<file path="src/rtl/riscv_pkg.sv">
// Shared types for the load/store unit: funct3 memory op encodings and FSM states.
package riscv_pkg;

  typedef enum logic [2:0] {
    LSU_B  = 3'b000,
    LSU_H  = 3'b001,
    LSU_W  = 3'b010,
    LSU_BU = 3'b100,
    LSU_HU = 3'b101
  } lsu_op_t;

  typedef enum logic [1:0] {
    IDLE   = 2'd0,
    ACCESS = 2'd1,
    RESP   = 2'd2
  } lsu_state_t;

endpackage

</file>
<file path="src/rtl/lsu_align.sv">
// Combinational lane steering: request checks, byte enables, store replication
// and little-endian load extraction with sign/zero extension.
module lsu_align (
  input  logic        req_we,
  input  logic [2:0]  req_op,
  input  logic [1:0]  req_off,
  input  logic [31:0] req_wdata,
  output logic        illegal,
  output logic        misaligned,
  output logic [3:0]  be,
  output logic [31:0] wdata_lanes,
  input  logic [2:0]  ld_op,
  input  logic [1:0]  ld_off,
  input  logic [31:0] rdata,
  output logic [31:0] ld_data
);
  import riscv_pkg::*;

  logic [31:0] lane;

  always_comb begin
    illegal     = 1'b0;
    misaligned  = 1'b0;
    be          = 4'b0000;
    wdata_lanes = req_wdata;
    case (req_op)
      LSU_B, LSU_BU: begin
        be          = 4'b0001 << req_off;
        wdata_lanes = {4{req_wdata[7:0]}};
      end
      LSU_H, LSU_HU: begin
        misaligned  = req_off[0];
        be          = 4'b0011 << req_off;
        wdata_lanes = {2{req_wdata[15:0]}};
      end
      LSU_W: begin
        misaligned = |req_off;
        be         = 4'b1111;
      end
      default: illegal = 1'b1;
    endcase
    // unsigned variants exist only for loads
    if (req_we && req_op[2]) illegal = 1'b1;
  end

  always_comb begin
    lane    = rdata >> {ld_off, 3'b000};
    ld_data = lane;
    case (ld_op)
      LSU_B:   ld_data = {{24{lane[7]}}, lane[7:0]};
      LSU_BU:  ld_data = {24'h000000, lane[7:0]};
      LSU_H:   ld_data = {{16{lane[15]}}, lane[15:0]};
      LSU_HU:  ld_data = {16'h0000, lane[15:0]};
      default: ld_data = lane;
    endcase
  end

endmodule

</file>
<file path="src/rtl/load_store_unit.sv">
// Memory stage: accepts one load/store, runs it over the req/ack port with a
// bus timeout, and returns a single registered response.
//   state  | meaning
//   IDLE   | ready for a new op
//   ACCESS | mem_req held, waiting for mem_ack or timeout
//   RESP   | rsp_valid strobe for one cycle
module load_store_unit #(
  parameter int unsigned TIMEOUT_CYCLES = 16
) (
  input  logic        clk,
  input  logic        n_rst,
  input  logic        req_valid,
  output logic        req_ready,
  input  logic        req_we,
  input  logic [2:0]  req_op,
  input  logic [31:0] req_addr,
  input  logic [31:0] req_wdata,
  output logic        mem_req,
  output logic        mem_we,
  output logic [31:0] mem_addr,
  output logic [3:0]  mem_be,
  output logic [31:0] mem_wdata,
  input  logic        mem_ack,
  input  logic [31:0] mem_rdata,
  output logic        rsp_valid,
  output logic [31:0] rsp_data,
  output logic        rsp_misaligned,
  output logic        rsp_err
);
  import riscv_pkg::*;

  localparam int unsigned CNT_W = $clog2(TIMEOUT_CYCLES + 1);
  localparam logic [CNT_W-1:0] CNT_LIMIT = CNT_W'(TIMEOUT_CYCLES);

  lsu_state_t        state_q, state_d;
  logic [CNT_W-1:0]  cnt_q, cnt_d, cnt_inc;
  logic [2:0]        op_q, op_d;
  logic [1:0]        off_q, off_d;
  logic              mem_req_q, mem_req_d;
  logic              mem_we_q, mem_we_d;
  logic [31:0]       mem_addr_q, mem_addr_d;
  logic [3:0]        mem_be_q, mem_be_d;
  logic [31:0]       mem_wdata_q, mem_wdata_d;
  logic              rsp_valid_q, rsp_valid_d;
  logic [31:0]       rsp_data_q, rsp_data_d;
  logic              rsp_mis_q, rsp_mis_d;
  logic              rsp_err_q, rsp_err_d;

  logic        chk_illegal, chk_misaligned;
  logic [3:0]  st_be;
  logic [31:0] st_wdata, ld_data;

  lsu_align u_align (
    .req_we      (req_we),
    .req_op      (req_op),
    .req_off     (req_addr[1:0]),
    .req_wdata   (req_wdata),
    .illegal     (chk_illegal),
    .misaligned  (chk_misaligned),
    .be          (st_be),
    .wdata_lanes (st_wdata),
    .ld_op       (op_q),
    .ld_off      (off_q),
    .rdata       (mem_rdata),
    .ld_data     (ld_data)
  );

  always_comb begin
    state_d     = state_q;
    cnt_d       = cnt_q;
    op_d        = op_q;
    off_d       = off_q;
    mem_req_d   = mem_req_q;
    mem_we_d    = mem_we_q;
    mem_addr_d  = mem_addr_q;
    mem_be_d    = mem_be_q;
    mem_wdata_d = mem_wdata_q;
    rsp_valid_d = rsp_valid_q;
    rsp_data_d  = rsp_data_q;
    rsp_mis_d   = rsp_mis_q;
    rsp_err_d   = rsp_err_q;
    cnt_inc     = cnt_q + CNT_W'(1);

    case (state_q)
      IDLE: begin
        if (req_valid) begin
          op_d  = req_op;
          off_d = req_addr[1:0];
          if (chk_illegal) begin
            rsp_valid_d = 1'b1;
            rsp_err_d   = 1'b1;
            rsp_data_d  = 32'h0;
            state_d     = RESP;
          end else if (chk_misaligned) begin
            rsp_valid_d = 1'b1;
            rsp_mis_d   = 1'b1;
            rsp_data_d  = 32'h0;
            state_d     = RESP;
          end else begin
            mem_req_d   = 1'b1;
            mem_we_d    = req_we;
            mem_addr_d  = {req_addr[31:2], 2'b00};
            mem_be_d    = st_be;
            mem_wdata_d = st_wdata;
            cnt_d       = '0;
            state_d     = ACCESS;
          end
        end
      end
      ACCESS: begin
        cnt_d = cnt_inc;
        // ack takes priority over a timeout landing in the same cycle
        if (mem_ack) begin
          mem_req_d   = 1'b0;
          rsp_valid_d = 1'b1;
          rsp_data_d  = mem_we_q ? 32'h0 : ld_data;
          state_d     = RESP;
        end else if (cnt_inc == CNT_LIMIT) begin
          mem_req_d   = 1'b0;
          rsp_valid_d = 1'b1;
          rsp_err_d   = 1'b1;
          rsp_data_d  = 32'h0;
          state_d     = RESP;
        end
      end
      RESP: begin
        rsp_valid_d = 1'b0;
        rsp_mis_d   = 1'b0;
        rsp_err_d   = 1'b0;
        rsp_data_d  = 32'h0;
        state_d     = IDLE;
      end
      default: state_d = IDLE;
    endcase
  end

  always_ff @(posedge clk or negedge n_rst) begin
    if (!n_rst) begin
      state_q     <= IDLE;
      cnt_q       <= '0;
      op_q        <= 3'b000;
      off_q       <= 2'b00;
      mem_req_q   <= 1'b0;
      mem_we_q    <= 1'b0;
      mem_addr_q  <= 32'h0;
      mem_be_q    <= 4'h0;
      mem_wdata_q <= 32'h0;
      rsp_valid_q <= 1'b0;
      rsp_data_q  <= 32'h0;
      rsp_mis_q   <= 1'b0;
      rsp_err_q   <= 1'b0;
    end else begin
      state_q     <= state_d;
      cnt_q       <= cnt_d;
      op_q        <= op_d;
      off_q       <= off_d;
      mem_req_q   <= mem_req_d;
      mem_we_q    <= mem_we_d;
      mem_addr_q  <= mem_addr_d;
      mem_be_q    <= mem_be_d;
      mem_wdata_q <= mem_wdata_d;
      rsp_valid_q <= rsp_valid_d;
      rsp_data_q  <= rsp_data_d;
      rsp_mis_q   <= rsp_mis_d;
      rsp_err_q   <= rsp_err_d;
    end
  end

  assign req_ready      = (state_q == IDLE);
  assign mem_req        = mem_req_q;
  assign mem_we         = mem_we_q;
  assign mem_addr       = mem_addr_q;
  assign mem_be         = mem_be_q;
  assign mem_wdata      = mem_wdata_q;
  assign rsp_valid      = rsp_valid_q;
  assign rsp_data       = rsp_data_q;
  assign rsp_misaligned = rsp_mis_q;
  assign rsp_err        = rsp_err_q;

endmodule
</file>
<file path="config.mk">
export PLATFORM = asap7
export DESIGN_NAME = load_store_unit
export DESIGN_NICKNAME = d
export VERILOG_FILES = /design/src/rtl/riscv_pkg.sv /design/src/rtl/lsu_align.sv /design/src/rtl/load_store_unit.sv
export SDC_FILE = /design/constraint.sdc
export NUM_CORES = 1
export LEC_CHECK = 0
export BUFFER_PORTS_ARGS = -buffer_cell BUFx2_ASAP7_75t_R
export CELL_PAD_IN_SITES_DETAIL_PLACEMENT = 1
export CELL_PAD_IN_SITES_GLOBAL_PLACEMENT = 1
export CORE_ASPECT_RATIO = 1.25
export CORE_UTILIZATION = 45
export CORNER = WC
export CTS_CLUSTER_SIZE = 10
export DETAILED_ROUTE_END_ITERATION = 10
export PLACE_DENSITY_LB_ADDON = 0.1
export SLEW_MARGIN = 20
export SYNTH_ARGS = -nofsm -noshare
export SYNTH_HDL_FRONTEND = slang
export SYNTH_SLANG_ARGS = --single-unit
</file>
<file path="constraint.sdc">
# times in ps, capacitances in fF
create_clock -name clk -period 950 [get_ports clk]
set_input_delay 95 -clock clk [delete_from_list [all_inputs] [get_ports clk]]
set_output_delay 95 -clock clk [all_outputs]
set_load 5 [all_outputs]
</file>
---- Word level (Yosys, flattened, before mapping) ----
Cells that the tools add are included.
storage, ports and cells
  flip-flop bits (word level) ............. 115
  output and inout bits ................... 106
  word-level logic and storage cells ...... 99
cells by class
  add/sub/neg operators ................... 1
  equal/unequal tests ..................... 19
  shifts and indexed selects .............. 3
  mux-type cells .......................... 42
  bitwise operators ....................... 2
  reductions and logical operators ........ 19
operator list
  kind                                                                    count
  32-bit 2-to-1 mux                                                       6
  32-bit case mux with 4 select lines                                     1
  32-bit case mux with 3 select lines                                     1
  32-bit case mux with 2 select lines                                     1
  32-bit by 5-bit >> shifter with 32-bit output                           1
  1-bit 2-to-1 mux                                                        17
  4-bit AND reduction                                                     4
  5-bit 2-to-1 mux                                                        3
  3-bit equality test (second input constant)                             4
  4-bit case mux with 3 select lines                                      1
  2-bit 2-to-1 mux                                                        5
  2-bit != test (second input constant)                                   5
  5-bit case mux with 2 select lines                                      1
  5-bit AND reduction                                                     2
  3-bit by 1-bit equality test with 1-bit output (second input constant)  2
  3-bit zero test                                                         2
  1-bit case mux with 2 select lines                                      3
  1-bit case mux with 3 select lines                                      2
  2-bit OR reduction                                                      3
  5-bit by 1-bit adder with 5-bit output (second input constant)          1
  5-bit equality test (second input constant)                             1
  5-bit OR reduction                                                      1
  2-bit by 1-bit != test with 1-bit output (second input constant)        2
  2-bit case mux with 2 select lines                                      1
  13 further kinds                                                        16

---- Logic depth before layout (Yosys ltp) ----
Gate-level depths: netlist (run 1).
  depth in word-level cells ............... 7
  depth in mapped cells ................... 9
  gate-level depth less buffers ........... 6

---- Modules after synthesis ----
A second synthesis (run 1) with hierarchy kept.
unflattened totals
  cells, all modules ...................... 704
  area, all modules ....................... 94.289 sq um
by module, submodules not included
  module           instances  cells an instance  area an instance (sq um)  seq. area each (sq um)
  load_store_unit  1          480                73.906                    43.594
  lsu_align        1          224                20.383                    0.000

---- Worst setup path after synthesis (run 1) ----
No wires, ideal clock.
  path type ............................... reg-to-reg
  start point ............................. register off_q[0]
  end point ............................... register rsp_data_q[21], in the netlist rsp_data[21]
  library setup time ...................... 35.7 ps
  data arrival time ....................... 413.3 ps
  data required time ...................... 914.3 ps
  setup slack ............................. 500.9 ps
  cell stages (with the launch flop) ...... 9
  path buffers ............................ 2
  period minus slack after synthesis ...... 449.1 ps
  cell sequence ........................... DFFASRHQNx1 > INVx3 > AO211x2 > OAI21x1 > OR3x1 > BUFx6f > AOI21x1 > BUFx6f > AO221x2
on the way
  word-level cells in the longest chain between the ends .. 5
ends and longest elaborated chain
  item                                           RTL line                source
  from (decl)                                    load_store_unit.sv:38   logic [1:0] off_q, off_d;
  from (signal assigned)                         load_store_unit.sv:142  off_q <= 2'b00;
  from (signal assigned)                         load_store_unit.sv:156  off_q <= off_d;
  32-bit by 5-bit >> shifter with 32-bit output  lsu_align.sv:47         lane = rdata >> {ld_off, 3'b000};
  32-bit case mux with 4 select lines            lsu_align.sv:49         case (ld_op)
  32-bit 2-to-1 mux                              load_store_unit.sv:116  rsp_data_d = mem_we_q ? 32'h0 : ld_data;
  32-bit 2-to-1 mux                              load_store_unit.sv:113  if (mem_ack) begin
  32-bit case mux with 3 select lines            load_store_unit.sv:84   case (state_q)
  to (signal assigned)                           load_store_unit.sv:163  rsp_data_q <= rsp_data_d;
  to (decl)                                      load_store_unit.sv:45   logic [31:0] rsp_data_q, rsp_data_d;
No other way between the ends.
A chain may end at the register's enable or synchronous reset.

---- Worst setup path in the final report (run 1) ----
  start point ............................. register state_q[1]
  end point ............................... register mem_addr_q[21], in the netlist mem_addr[21]
on the way
  word-level cells in the longest chain between the ends .. 2
ends and longest elaborated chain
  item                                  RTL line                source
  from (decl)                           load_store_unit.sv:35   lsu_state_t state_q, state_d;
  from (signal assigned)                load_store_unit.sv:153  state_q <= state_d;
  2-bit zero test                       load_store_unit.sv:84
  4-bit AND reduction (no source line)  -
  to (signal assigned)                  load_store_unit.sv:159  mem_addr_q <= mem_addr_d;
  to (decl)                             load_store_unit.sv:41   logic [31:0] mem_addr_q, mem_addr_d;
No other way between the ends.

==> summary.md, run 1 <==
| Metric | Value |
|---|---|
| Required time worst endpoint | `1037 ps` |
| Status | `finished with violations` |
| GP Congestion | `0.565` |
| # Post-CTS Setup Buffers | `0` |
| Vias/cell | `6.43` |
| CTS tree | `done` |
| Most common cell in the netlist | `INVx1` |
| Final Cycle Share | `61.0%` |
| Max stage delay on crit path | `130 ps` |
| Violated checks | `negative hold slack` |
| Total power | `0.589 mW` |
| GRT Total Usage | `10.5%` |
| Synth Register Bits | `115` |
| FP Rows | `58` |
| Post-synthesis average cell area | `0.138 sq um` |
| Global route total overflow | `0` |
| VDD IR-drop max | `1.48 mV` |
| Root Driver | `BUFx4` |
| Share of the synthesized area in the top cell type | `48.2%` |
| Layout cell share with drive strength beyond 1 | `40.6%` |
| WP buf/inv | `1` |
| Fmax | `1.72 GHz` |
| Top_reg_cell synth | `DFFASRHQNx1` |
| Iter 0 DRT Violations | `177` |
| Worst-case clock buffer depth | `2` |
| Worst path depth | `5` |
| DPL Wire Length | `1.75 mm` |
| Crit-path slowest cell | `OR2x2` |
| Int Pwr | `0.339 mW` |
| First-pass GRT wire length | `3.55 mm` |
| TritonRoute pass-1 iters | `4` |
| Clk pwr share | `21.4%` |
| Max Cap Viol | `0` |
| Dpl ws | `318 ps` |
| Critical Path Source Type | `flop` |
| Final Slew Violations | `0` |
| Fin. Hold Viols | `1` |
| Post-route worst setup slack | `370 ps` |
| R2R Setup Slk | `370 ps` |
| IO Port Bufs | `207` |
| Worst setup path endpoint | `mem_addr[21]$_DFFE_PN0P_` |
| Delay-heaviest family, CP | `simple AND/OR/NAND/NOR gates` |
| Clk sink count | `115` |
| DRC viols | `0` |
| Sequential area share after synthesis | `48.2%` |
| TritonCTS Buffers | `17` |
| Area delta synth->final | `29.4%` |
| Hold-fix buffers at CTS | `0` |
| Routed length on M2 | `770 um` |
| FF-to-FF Start | `state_q[1]$_DFFE_PN0P_` |
| Fin nets | `1,069` |
| Die X | `14.7 um` |
| RSZ-0062 raised after global routing | `no` |
| Critical R2R Capture | `mem_addr[21]$_DFFE_PN0P_` |
| WP data arrival | `667 ps` |
| Via count of the first global-routing pass | `6,985` |
| Reg power frac | `31.2%` |
| CTS clock-pin slew for the worst setup and hold paths | `22 ps` |
| Synth warn | `1` |
| Final setup viols | `0` |
| Worst clock skew | `10.1 ps` |
| Crit end category | `flop` |
| Final instance area | `117 sq um` |
| Worst-path cell chain | `AND2x2, NAND2x2, OR2x2, BUFx6f, AO21x2` |
| Chip height | `17.8 um` |
| Cell Pwr Density | `5030 nW/um^2` |
| Worst skew pair latency | `124 ps` |
| WL M4 | `217 um` |
| Synth cell types | `36` |
| Post-synth ARST share | `100%` |
| Largest net degree at the start of global routing | `68` |
| M3 routed WL | `1.16 mm` |
| Mapped Cells | `653` |
| CP max FO | `38` |
| Psw | `0.249 mW` |
| CP Launch Point | `state_q[1]$_DFFE_PN0P_` |
| Filler instances | `1,533` |
| Core area | `198 sq um` |
| Finished Core Util | `59.1%` |
| Period minus WS final | `580 ps` |
| Routed wire length | `2.25 mm` |
| H-tree Lvls | `4` |
| Routed vias | `7,031` |
| Slew headroom | `25.3%` |
| Hold Path Class | `in2async` |
| Setup TNS | `0 ps` |
| Combinational Power Share | `47.4%` |
| Setup CP Type | `reg2reg` |
| Worst Reg-to-Reg Cells | `5` |
| Sw Share | `42.2%` |
| Top post-synthesis cells by area | `DFFASRHQNx1, INVx1, AND2x2, AO21x1, OA211x2` |
| Area after DPL | `111 sq um` |
| Post-synth top cells | `INVx1, DFFASRHQNx1, AND2x2, AO21x1, NAND2x1` |
| Final ANT Viol Nets | `0` |
| Mapped Area | `90.4 sq um` |
| Routed WL per cell | `2.06 um` |
| Fin Hold WS | `-2.11 ps` |
| Least-Margin Pin Slew | `239 ps` |
| Post-CTS sizing | `0` |
| Lkg Pwr | `1200 nW` |
| Die area | `262 sq um` |
| Area leader, netlist | `DFFASRHQNx1` |
| Io pins | `210` |
| Starting Density | `45.7%` |
| N_diodes | `0` |
## routing by layer
layer,up-vias,track usage (%),part of all wire (%)
M7,-,0,0
M6,0,0,0
M5,0,3.66,4.6
M4,122,3.99,9.6
M3,441,22.2,52
M2,3832,21.8,34
M1,2636,-,-
## kinds of logic (layout without fill, tap and decap cells)
| group | after synthesis | after routing | synth area share (%) |
|---|---|---|---|
| buffers and inverters | 178 | 388 | 11.0 |
| AOI/OAI and AO/OA | 204 | 204 | 25.5 |
| DFF | 115 | 115 | 48.2 |
| other | 2 | 117 | 0.0968 |
| and+or+nand+nor | 154 | 154 | 15.2 |
## cells in the final DEF, fill, tap and decap left out, types with 2 or more instances in the layout
master / Yosys / layout
NOR2x1: 11 / 11
BUFx3: 5 / 2
BUFx10: 0 / 18
OAI21x1: 8 / 8
TIEHIx1: 1 / 115
BUFx2: 27 / 211
OA21x2: 18 / 18
AO21x1: 62 / 62
NAND2x1: 43 / 43
AO221x1: 9 / 9
OAI22x1: 9 / 9
BUFx8: 0 / 2
OR2x2: 4 / 4
DFFASRHQNx1: 115 / 115
AOI21x1: 32 / 32
AND5x1: 2 / 2
INVx6: 0 / 3
INVx4: 0 / 3
TIELOx1: 1 / 2
OR4x1: 3 / 3
BUFx6f: 6 / 4
AND3x1: 12 / 12
OR3x1: 13 / 13
AO221x2: 11 / 11
OA211x2: 33 / 33
INVx1: 134 / 134
AND2x2: 62 / 62
AOI22x1: 8 / 8
AO21x2: 10 / 10
INVx5: 0 / 3
INVx3: 2 / 4
## state kept, by name, indices dropped and copies added, names as in the netlist
register,cells
state_q,2
mem_be,4
cnt_q,5
rsp_valid,1
rsp_err,1
rsp_data,32
mem_wdata,32
mem_req,1
rsp_misaligned,1
mem_addr,30
off_q,2
mem_we,1
op_q,3
## power groups by stage
stage | Sequential, mW | Clock [mW] | Combinational [mW]
2_1_floorplan | 0.182 | 0 | 0.218
3_3_place_gp | 0.185 | 0 | 0.277
3_5_place_dp | 0.185 | 0 | 0.280
4_1_cts | 0.184 | 0.127 | 0.281
5_1_grt | 0.186 | 0.131 | 0.292
6_report | 0.184 | 0.126 | 0.279
## metrics by stage
stage,hold slack (ps),cells
finish,-2.11,1094
global route,2.67,1094
CTS,7.45,1090
detailed placement,82.5,1058
global placement,81.9,1056
floorplan,66.8,768
## worst min-delay path by stage
| stage | to | depth (start not counted) |
|---|---|---|
| global route | mem_addr[24]$_DFFE_PN0P_ | 1 |
| global placement | rsp_data[3]$_DFFE_PN0P_ | 1 |
| finish | mem_addr[16]$_DFFE_PN0P_ | 1 |
| CTS | mem_addr[18]$_DFFE_PN0P_ | 1 |
| detailed placement | rsp_data[2]$_DFFE_PN0P_ | 1 |
| floorplan | cnt_q[0]$_DFFE_PN0P_ | 0 |
## final cells by class
type | count | area (sq um) | area share, %
well taps | 116 | 3.38 | 2.89
tie cells | 117 | 5.12 | 4.38
clock inverters | 12 | 1.39 | 1.18
clock buffers | 20 | 3.92 | 3.35
flip-flops and latches | 115 | 43.6 | 37.3
repair buffers | 220 | 16.7 | 14.3
multi-input cells | 358 | 36.8 | 31.5
inverters | 136 | 6.01 | 5.14
Note: power is estimated with default switching activity, not from simulation.
==> inputs of run 2 (changes only) <==
- ABC_AREA: not set -> 1
- CORE_UTILIZATION: 45 -> 38
- clock period: 950 -> 510 ps (I/O delays scaled with it)
==> run 2 against run 1 <==
Effect of this change: the flow now finishes without violations; sequential power rose by 85%; maximum frequency up 26%; synthesized cell count increased by 15%; combinational power up 120%; via count is 13% higher; sequential share of layout area down 5.3 points; hold slack improved by 7.8 ps; critical endpoint is now mem_addr[19]$_DFFE_PN0P_; largest cell class is now multi-input gates; highest routed layer unchanged.
==> summary.md, run 2 <==
| Metric | Value |
|---|---|
| Io pins | `210` |
| FF-to-FF Start | `state_q[0]$_DFFE_PN0P_` |
| Commonest non-fill, non-tap cell in the layout | `BUFx2` |
| N_diodes | `0` |
| CP max FO | `24` |
| Finished Core Util | `53.2%` |
| Routed WL per cell | `1.85 um` |
| WP data arrival | `547 ps` |
| Worst clock skew | `7.13 ps` |
| Iter 0 DRT Violations | `175` |
| Hold depth | `5` |
| Synth warn | `1` |
| Routed vias | `7,922` |
| Post-synth top cells | `INVx1, DFFASRHQNx1, NAND2x1` |
| DRC viols | `0` |
| Status | `finished, final reports clean` |
| Die area | `329 sq um` |
| Post-synthesis average cell area | `0.131 sq um` |
| Final Slew Violations | `0` |
| Least-Margin Pin Slew | `188 ps` |
| Most common cell in the netlist | `INVx1` |
| DPL Wire Length | `1.88 mm` |
| Sequential area share after synthesis | `44.1%` |
| Worst skew pair latency | `122 ps` |
| Starting Density | `38.6%` |
| Synth cell types | `25` |
| Area leader, netlist | `DFFASRHQNx1` |
| TritonCTS Buffers | `17` |
| Critical R2R Capture | `mem_addr[19]$_DFFE_PN0P_` |
| Final setup viols | `0` |
| VDD IR-drop max | `2.40 mV` |
| Final Cycle Share | `90.2%` |
| GRT Total Usage | `9.61%` |
| Lkg Pwr | `1350 nW` |
| TritonRoute pass-1 iters | `4` |
| Area delta synth->final | `37.9%` |
| Setup TNS | `0 ps` |
| Area after DPL | `121 sq um` |
| Clk sink count | `115` |
| GP Congestion | `0.574` |
| Root Driver | `BUFx4` |
| Die X | `16.4 um` |
| Required time worst endpoint | `597 ps` |
| H-tree Lvls | `4` |
| Post-route worst setup slack | `50.2 ps` |
| Global route total overflow | `0` |
| Routed wire length | `2.51 mm` |
| Hold-fix buffers at CTS | `133` |
| Fin nets | `1,318` |
| Post-synth ARST share | `100%` |
| CTS tree | `done` |
| Hold Crit Start | `mem_rdata[23]` |
| Max Cap Viol | `0` |
| Final ANT Viol Nets | `0` |
| # Post-CTS Setup Buffers | `0` |
| First-pass GRT wire length | `4.02 mm` |
| Fin. Hold Viols | `0` |
| Via count of the first global-routing pass | `7,972` |
| Top post-synthesis cells by area | `DFFASRHQNx1, OAI21x1, NAND2x1, INVx1, NOR2x1` |
| Critical Path Source Type | `flop` |
| Worst-case clock buffer depth | `2` |
| Layout cell share with drive strength beyond 1 | `37.6%` |
| Mapped Area | `98.8 sq um` |
| FP Rows | `66` |
| IO Port Bufs | `207` |
| Fmax | `2.17 GHz` |
| Final instance area | `136 sq um` |
| RSZ-0062 raised after global routing | `no` |
| Dpl ws | `56.1 ps` |
| Synth Register Bits | `115` |
| Period minus WS final | `460 ps` |
| Cell Pwr Density | `8640 nW/um^2` |
| Hold Path Class | `in2reg` |
| Mapped Cells | `753` |
| Vias/cell | `5.83` |
| Largest net degree at the start of global routing | `58` |
| Top_reg_cell synth | `DFFASRHQNx1` |
| Crit end category | `flop` |
| Worst Reg-to-Reg Cells | `8` |
| CTS clock-pin slew for the worst setup and hold paths | `22 ps` |
| R2R Setup Slk | `50 ps` |
| Share of the synthesized area in the top cell type | `44.1%` |
| Chip height | `20.0 um` |
| Setup CP Type | `reg2reg` |
| WHS Endpoint | `rsp_data[23]$_DFFE_PN0P_` |
| Core area | `256 sq um` |
| Fin Hold WS | `5.71 ps` |
| Most frequent cells in the layout | `BUFx2, INVx1, DFFASRHQNx1, TIEHIx1, NAND2x1` |
| Slew headroom | `41.3%` |
-- run 2: cell count changes after synthesis, moves of 9 or more --
cell,previous run,this run
INVx1,134,152
AO221x2,11,0
NOR2x1,11,67
AO21x1,62,29
NAND2x1,43,104
AO221x1,9,0
AO21x2,10,0
AOI21x1,32,47
OAI21x1,8,103
AND2x2,62,17
OA211x2,33,9
OA21x2,18,27
-- run 2: stage by stage --
step	cells	power, mW
3_5_place_dp	1192	0.951
2_1_floorplan	868	0.811
5_1_grt	1359	1.23
6_report	1359	1.18
4_1_cts	1357	1.19
3_3_place_gp	1192	0.948
-- run 2: cell families after synthesis --
family,Yosys count,share of synthesized area [%]
compound gates,224,25.5
simple gates,218,19.9
buf+inv,194,10.4
flops,115,44.1
other cells,2,0.0885
-- run 2: power breakdown --
group          switching, mW  leakage [nW]  internal (mW)
sequential            0.0434           258          0.297
clock                 0.0919          93.2          0.130
combinational          0.400          1000          0.215
-- run 2: worst max path at each step --
stage | startpoint | endpoint | cells after the start
2_1_floorplan | state_q[0]$_DFFE_PN0P_ | mem_wdata[15]$_DFFE_PN0P_ | 8
3_3_place_gp | req_op[1] | mem_be[3]$_DFFE_PN0P_ | 7
3_5_place_dp | state_q[1]$_DFFE_PN0P_ | rsp_data[28]$_DFFE_PN0P_ | 8
4_1_cts | cnt_q[0]$_DFFE_PN0P_ | rsp_data[0]$_DFFE_PN0P_ | 8
5_1_grt | state_q[0]$_DFFE_PN0P_ | mem_addr[19]$_DFFE_PN0P_ | 8
6_report | state_q[0]$_DFFE_PN0P_ | mem_addr[19]$_DFFE_PN0P_ | 8
-- run 2: metal layers --
layer	global-route usage (%)	vias up	wire length [um]
M1	-	3144	-
M2	19.5	4281	892
M3	20.4	385	1300
M4	4.08	112	227
M5	2.88	0	93
M6	0	0	0
M7	0	-	0
-- run 2: worst max-delay path: stages (launching register included) --
cell	delay, ps
DFFASRHQNx1	118
NAND2x2	43
INVx2	20
OAI21x1	21
NOR2x1	38
NAND2x2	38
BUFx5	72
NOR2x1	37
AOI21x1	24
-- run 2: final cells by class --
class                      instances  area [sq um]
fill                            1976           120
multi-input combinational        442          44.8
sequential                       115          43.6
timing repair buffer             365          27.2
inverter                         156          6.88
tie                              117          5.12
tap                              132          3.85
clock buffer                      20          3.82
clock inverter                    12         0.977
==> inputs of run 3 (changes only) <==
- CORE_ASPECT_RATIO: 1.25 -> not set
- GPL_TIMING_DRIVEN: not set -> 0
==> run 3 against run 2 <==
Effect of this change: largest cell class unchanged; sequential share of layout area is 0.46 points lower; register-to-register slack worse by 13 ps; routed wire length is 6.5% higher; flip-flop and latch count stayed put.
==> summary.md, run 3 (synthesis results as in run 2) <==
| Metric | Value |
|---|---|
| Root Driver | `BUFx4` |
| TritonRoute pass-1 iters | `3` |
| IO Port Bufs | `207` |
| Vias/cell | `5.99` |
| Finished Core Util | `53.9%` |
| Period minus WS final | `472 ps` |
| Filler instances | `2,003` |
| Routed vias | `8,129` |
| Post-route worst setup slack | `37.5 ps` |
| Routed WL per cell | `1.97 um` |
| Layout cell share with drive strength beyond 1 | `38.2%` |
| Worst skew pair latency | `124 ps` |
| Final ANT Viol Nets | `0` |
| M3 routed WL | `1.34 mm` |
| Hold-fix buffers at CTS | `129` |
| Slew headroom | `45.9%` |
| Die X | `18.1 um` |
| Crit-path slowest cell | `DFFASRHQNx1` |
| CTS tree | `done` |
| H-tree Lvls | `4` |
| Clk sink count | `115` |
| Hold Path Class | `in2reg` |
| Area delta synth->final | `39.9%` |
| Max stage delay on crit path | `105 ps` |
| Final instance area | `138 sq um` |
| DP Cell Count | `1,195` |
| First-pass GRT wire length | `4.19 mm` |
| Io pins | `210` |
| Via count of the first global-routing pass | `8,209` |
| Chip height | `18.1 um` |
| N_diodes | `0` |
| Starting Density | `38.5%` |
| CP most frequent cell | `NOR2x2` |
| Most frequent cells in the layout | `BUFx2, INVx1, DFFASRHQNx1, TIEHIx1, NAND2x1` |
| CTS clock-pin slew for the worst setup and hold paths | `24 ps` |
| Setup TNS | `0 ps` |
| Final setup viols | `0` |
| Fin. Hold Viols | `0` |
| Fin nets | `1,330` |
| Dpl ws | `40.8 ps` |
| GRT Total Usage | `10.1%` |
| Worst-case clock buffer depth | `2` |
| Max Cap Viol | `0` |
| WP data arrival | `559 ps` |
| Total power | `1.20 mW` |
| Area after DPL | `123 sq um` |
| Crit end category | `flop` |
| Required time worst endpoint | `596 ps` |
| Commonest non-fill, non-tap cell in the layout | `BUFx2` |
| Worst clock skew | `9.08 ps` |
| Status | `finished, final reports clean` |
| CP max FO | `10` |
| DPL Wire Length | `1.98 mm` |
| Cell Pwr Density | `8710 nW/um^2` |
| Routed length on M2 | `1.00 mm` |
| GP Congestion | `0.543` |
| Die area | `329 sq um` |
| Setup CP Type | `reg2reg` |
| Critical Path Source Type | `flop` |
| VDD IR-drop max | `3.52 mV` |
| Worst-path cell chain | `NOR2x1, NAND3x1, OAI21x1, NOR2x2, NOR2x2, BUFx6f, OAI22x1` |
| FP Rows | `59` |
| Routed wire length | `2.68 mm` |
| Core area | `256 sq um` |
| Final Cycle Share | `92.6%` |
| Lkg Pwr | `1390 nW` |
| WL M4 | `226 um` |
| Post-CTS sizing | `0` |
| Least-Margin Pin Slew | `173 ps` |
| TritonCTS Buffers | `17` |
| DRC viols | `0` |
| Fin Hold WS | `5.17 ps` |
| Global route total overflow | `0` |
| Largest net degree at the start of global routing | `57` |
| Iter 0 DRT Violations | `130` |
| RSZ-0062 raised after global routing | `no` |
| Final Non-Filler Cells | `1,357` |
| # Post-CTS Setup Buffers | `0` |
| Final Slew Violations | `0` |
| Fmax | `2.12 GHz` |
[run 3: report_power, final]
part	total (mW)	switching, mW	internal [mW]
logic	0.630	0.405	0.224
registers	0.339	0.0420	0.297
clock network	0.235	0.103	0.132
total	1.20	0.550	0.653
[run 3: layout make-up]
cell class,instances,area [sq um],share of cell area (%)
inverter,156,6.88,4.98
timing repair buffer,339,25.5,18.5
tie,117,5.12,3.70
multi-input combinational,442,44.8,32.4
tap,118,3.44,2.49
clock buffer,20,3.82,2.76
sequential,115,43.6,31.5
clock inverter,12,1.59,1.15
buffer,38,3.41,2.47
[run 3: critical path: cells and delay by family, from the launching register on]
kind            cells  cell delay [ps]
simple gates        4              209
flops               1              105
buf+inv             1               52
compound gates      2               61
[run 3: final timing paths]
| kind | start | endpoint | slack, ps | cells after the start |
|---|---|---|---|---|
| setup / recovery | cnt_q[0]$_DFFE_PN0P_ | rsp_data[6]$_DFFE_PN0P_ | 38 | 7 |
| hold / removal | mem_rdata[24] | rsp_data[16]$_DFFE_PN0P_ | 5 | 5 |
| max in group asynchronous | n_rst | rsp_data[30]$_DFFE_PN0P_ | 357 | 6 |
| setup reg to reg | cnt_q[0]$_DFFE_PN0P_ | rsp_data[6]$_DFFE_PN0P_ | 38 | 7 |
| hold reg to reg | rsp_data[10]$_DFFE_PN0P_ | rsp_data[10]$_DFFE_PN0P_ | 82 | 1 |
| min in group asynchronous | n_rst | mem_wdata[12]$_DFFE_PN0P_ | 23 | 5 |
[run 3: metal layers]
metal  vias to the layer above  share of wire, %  track usage (%)
M7                           -                 0                0
M6                           0                 0                0
M5                           0               4.1             2.69
M4                         125               8.4             3.61
M3                         397                50             21.2
M2                        4439                37             21.9
M1                        3168                 -                -
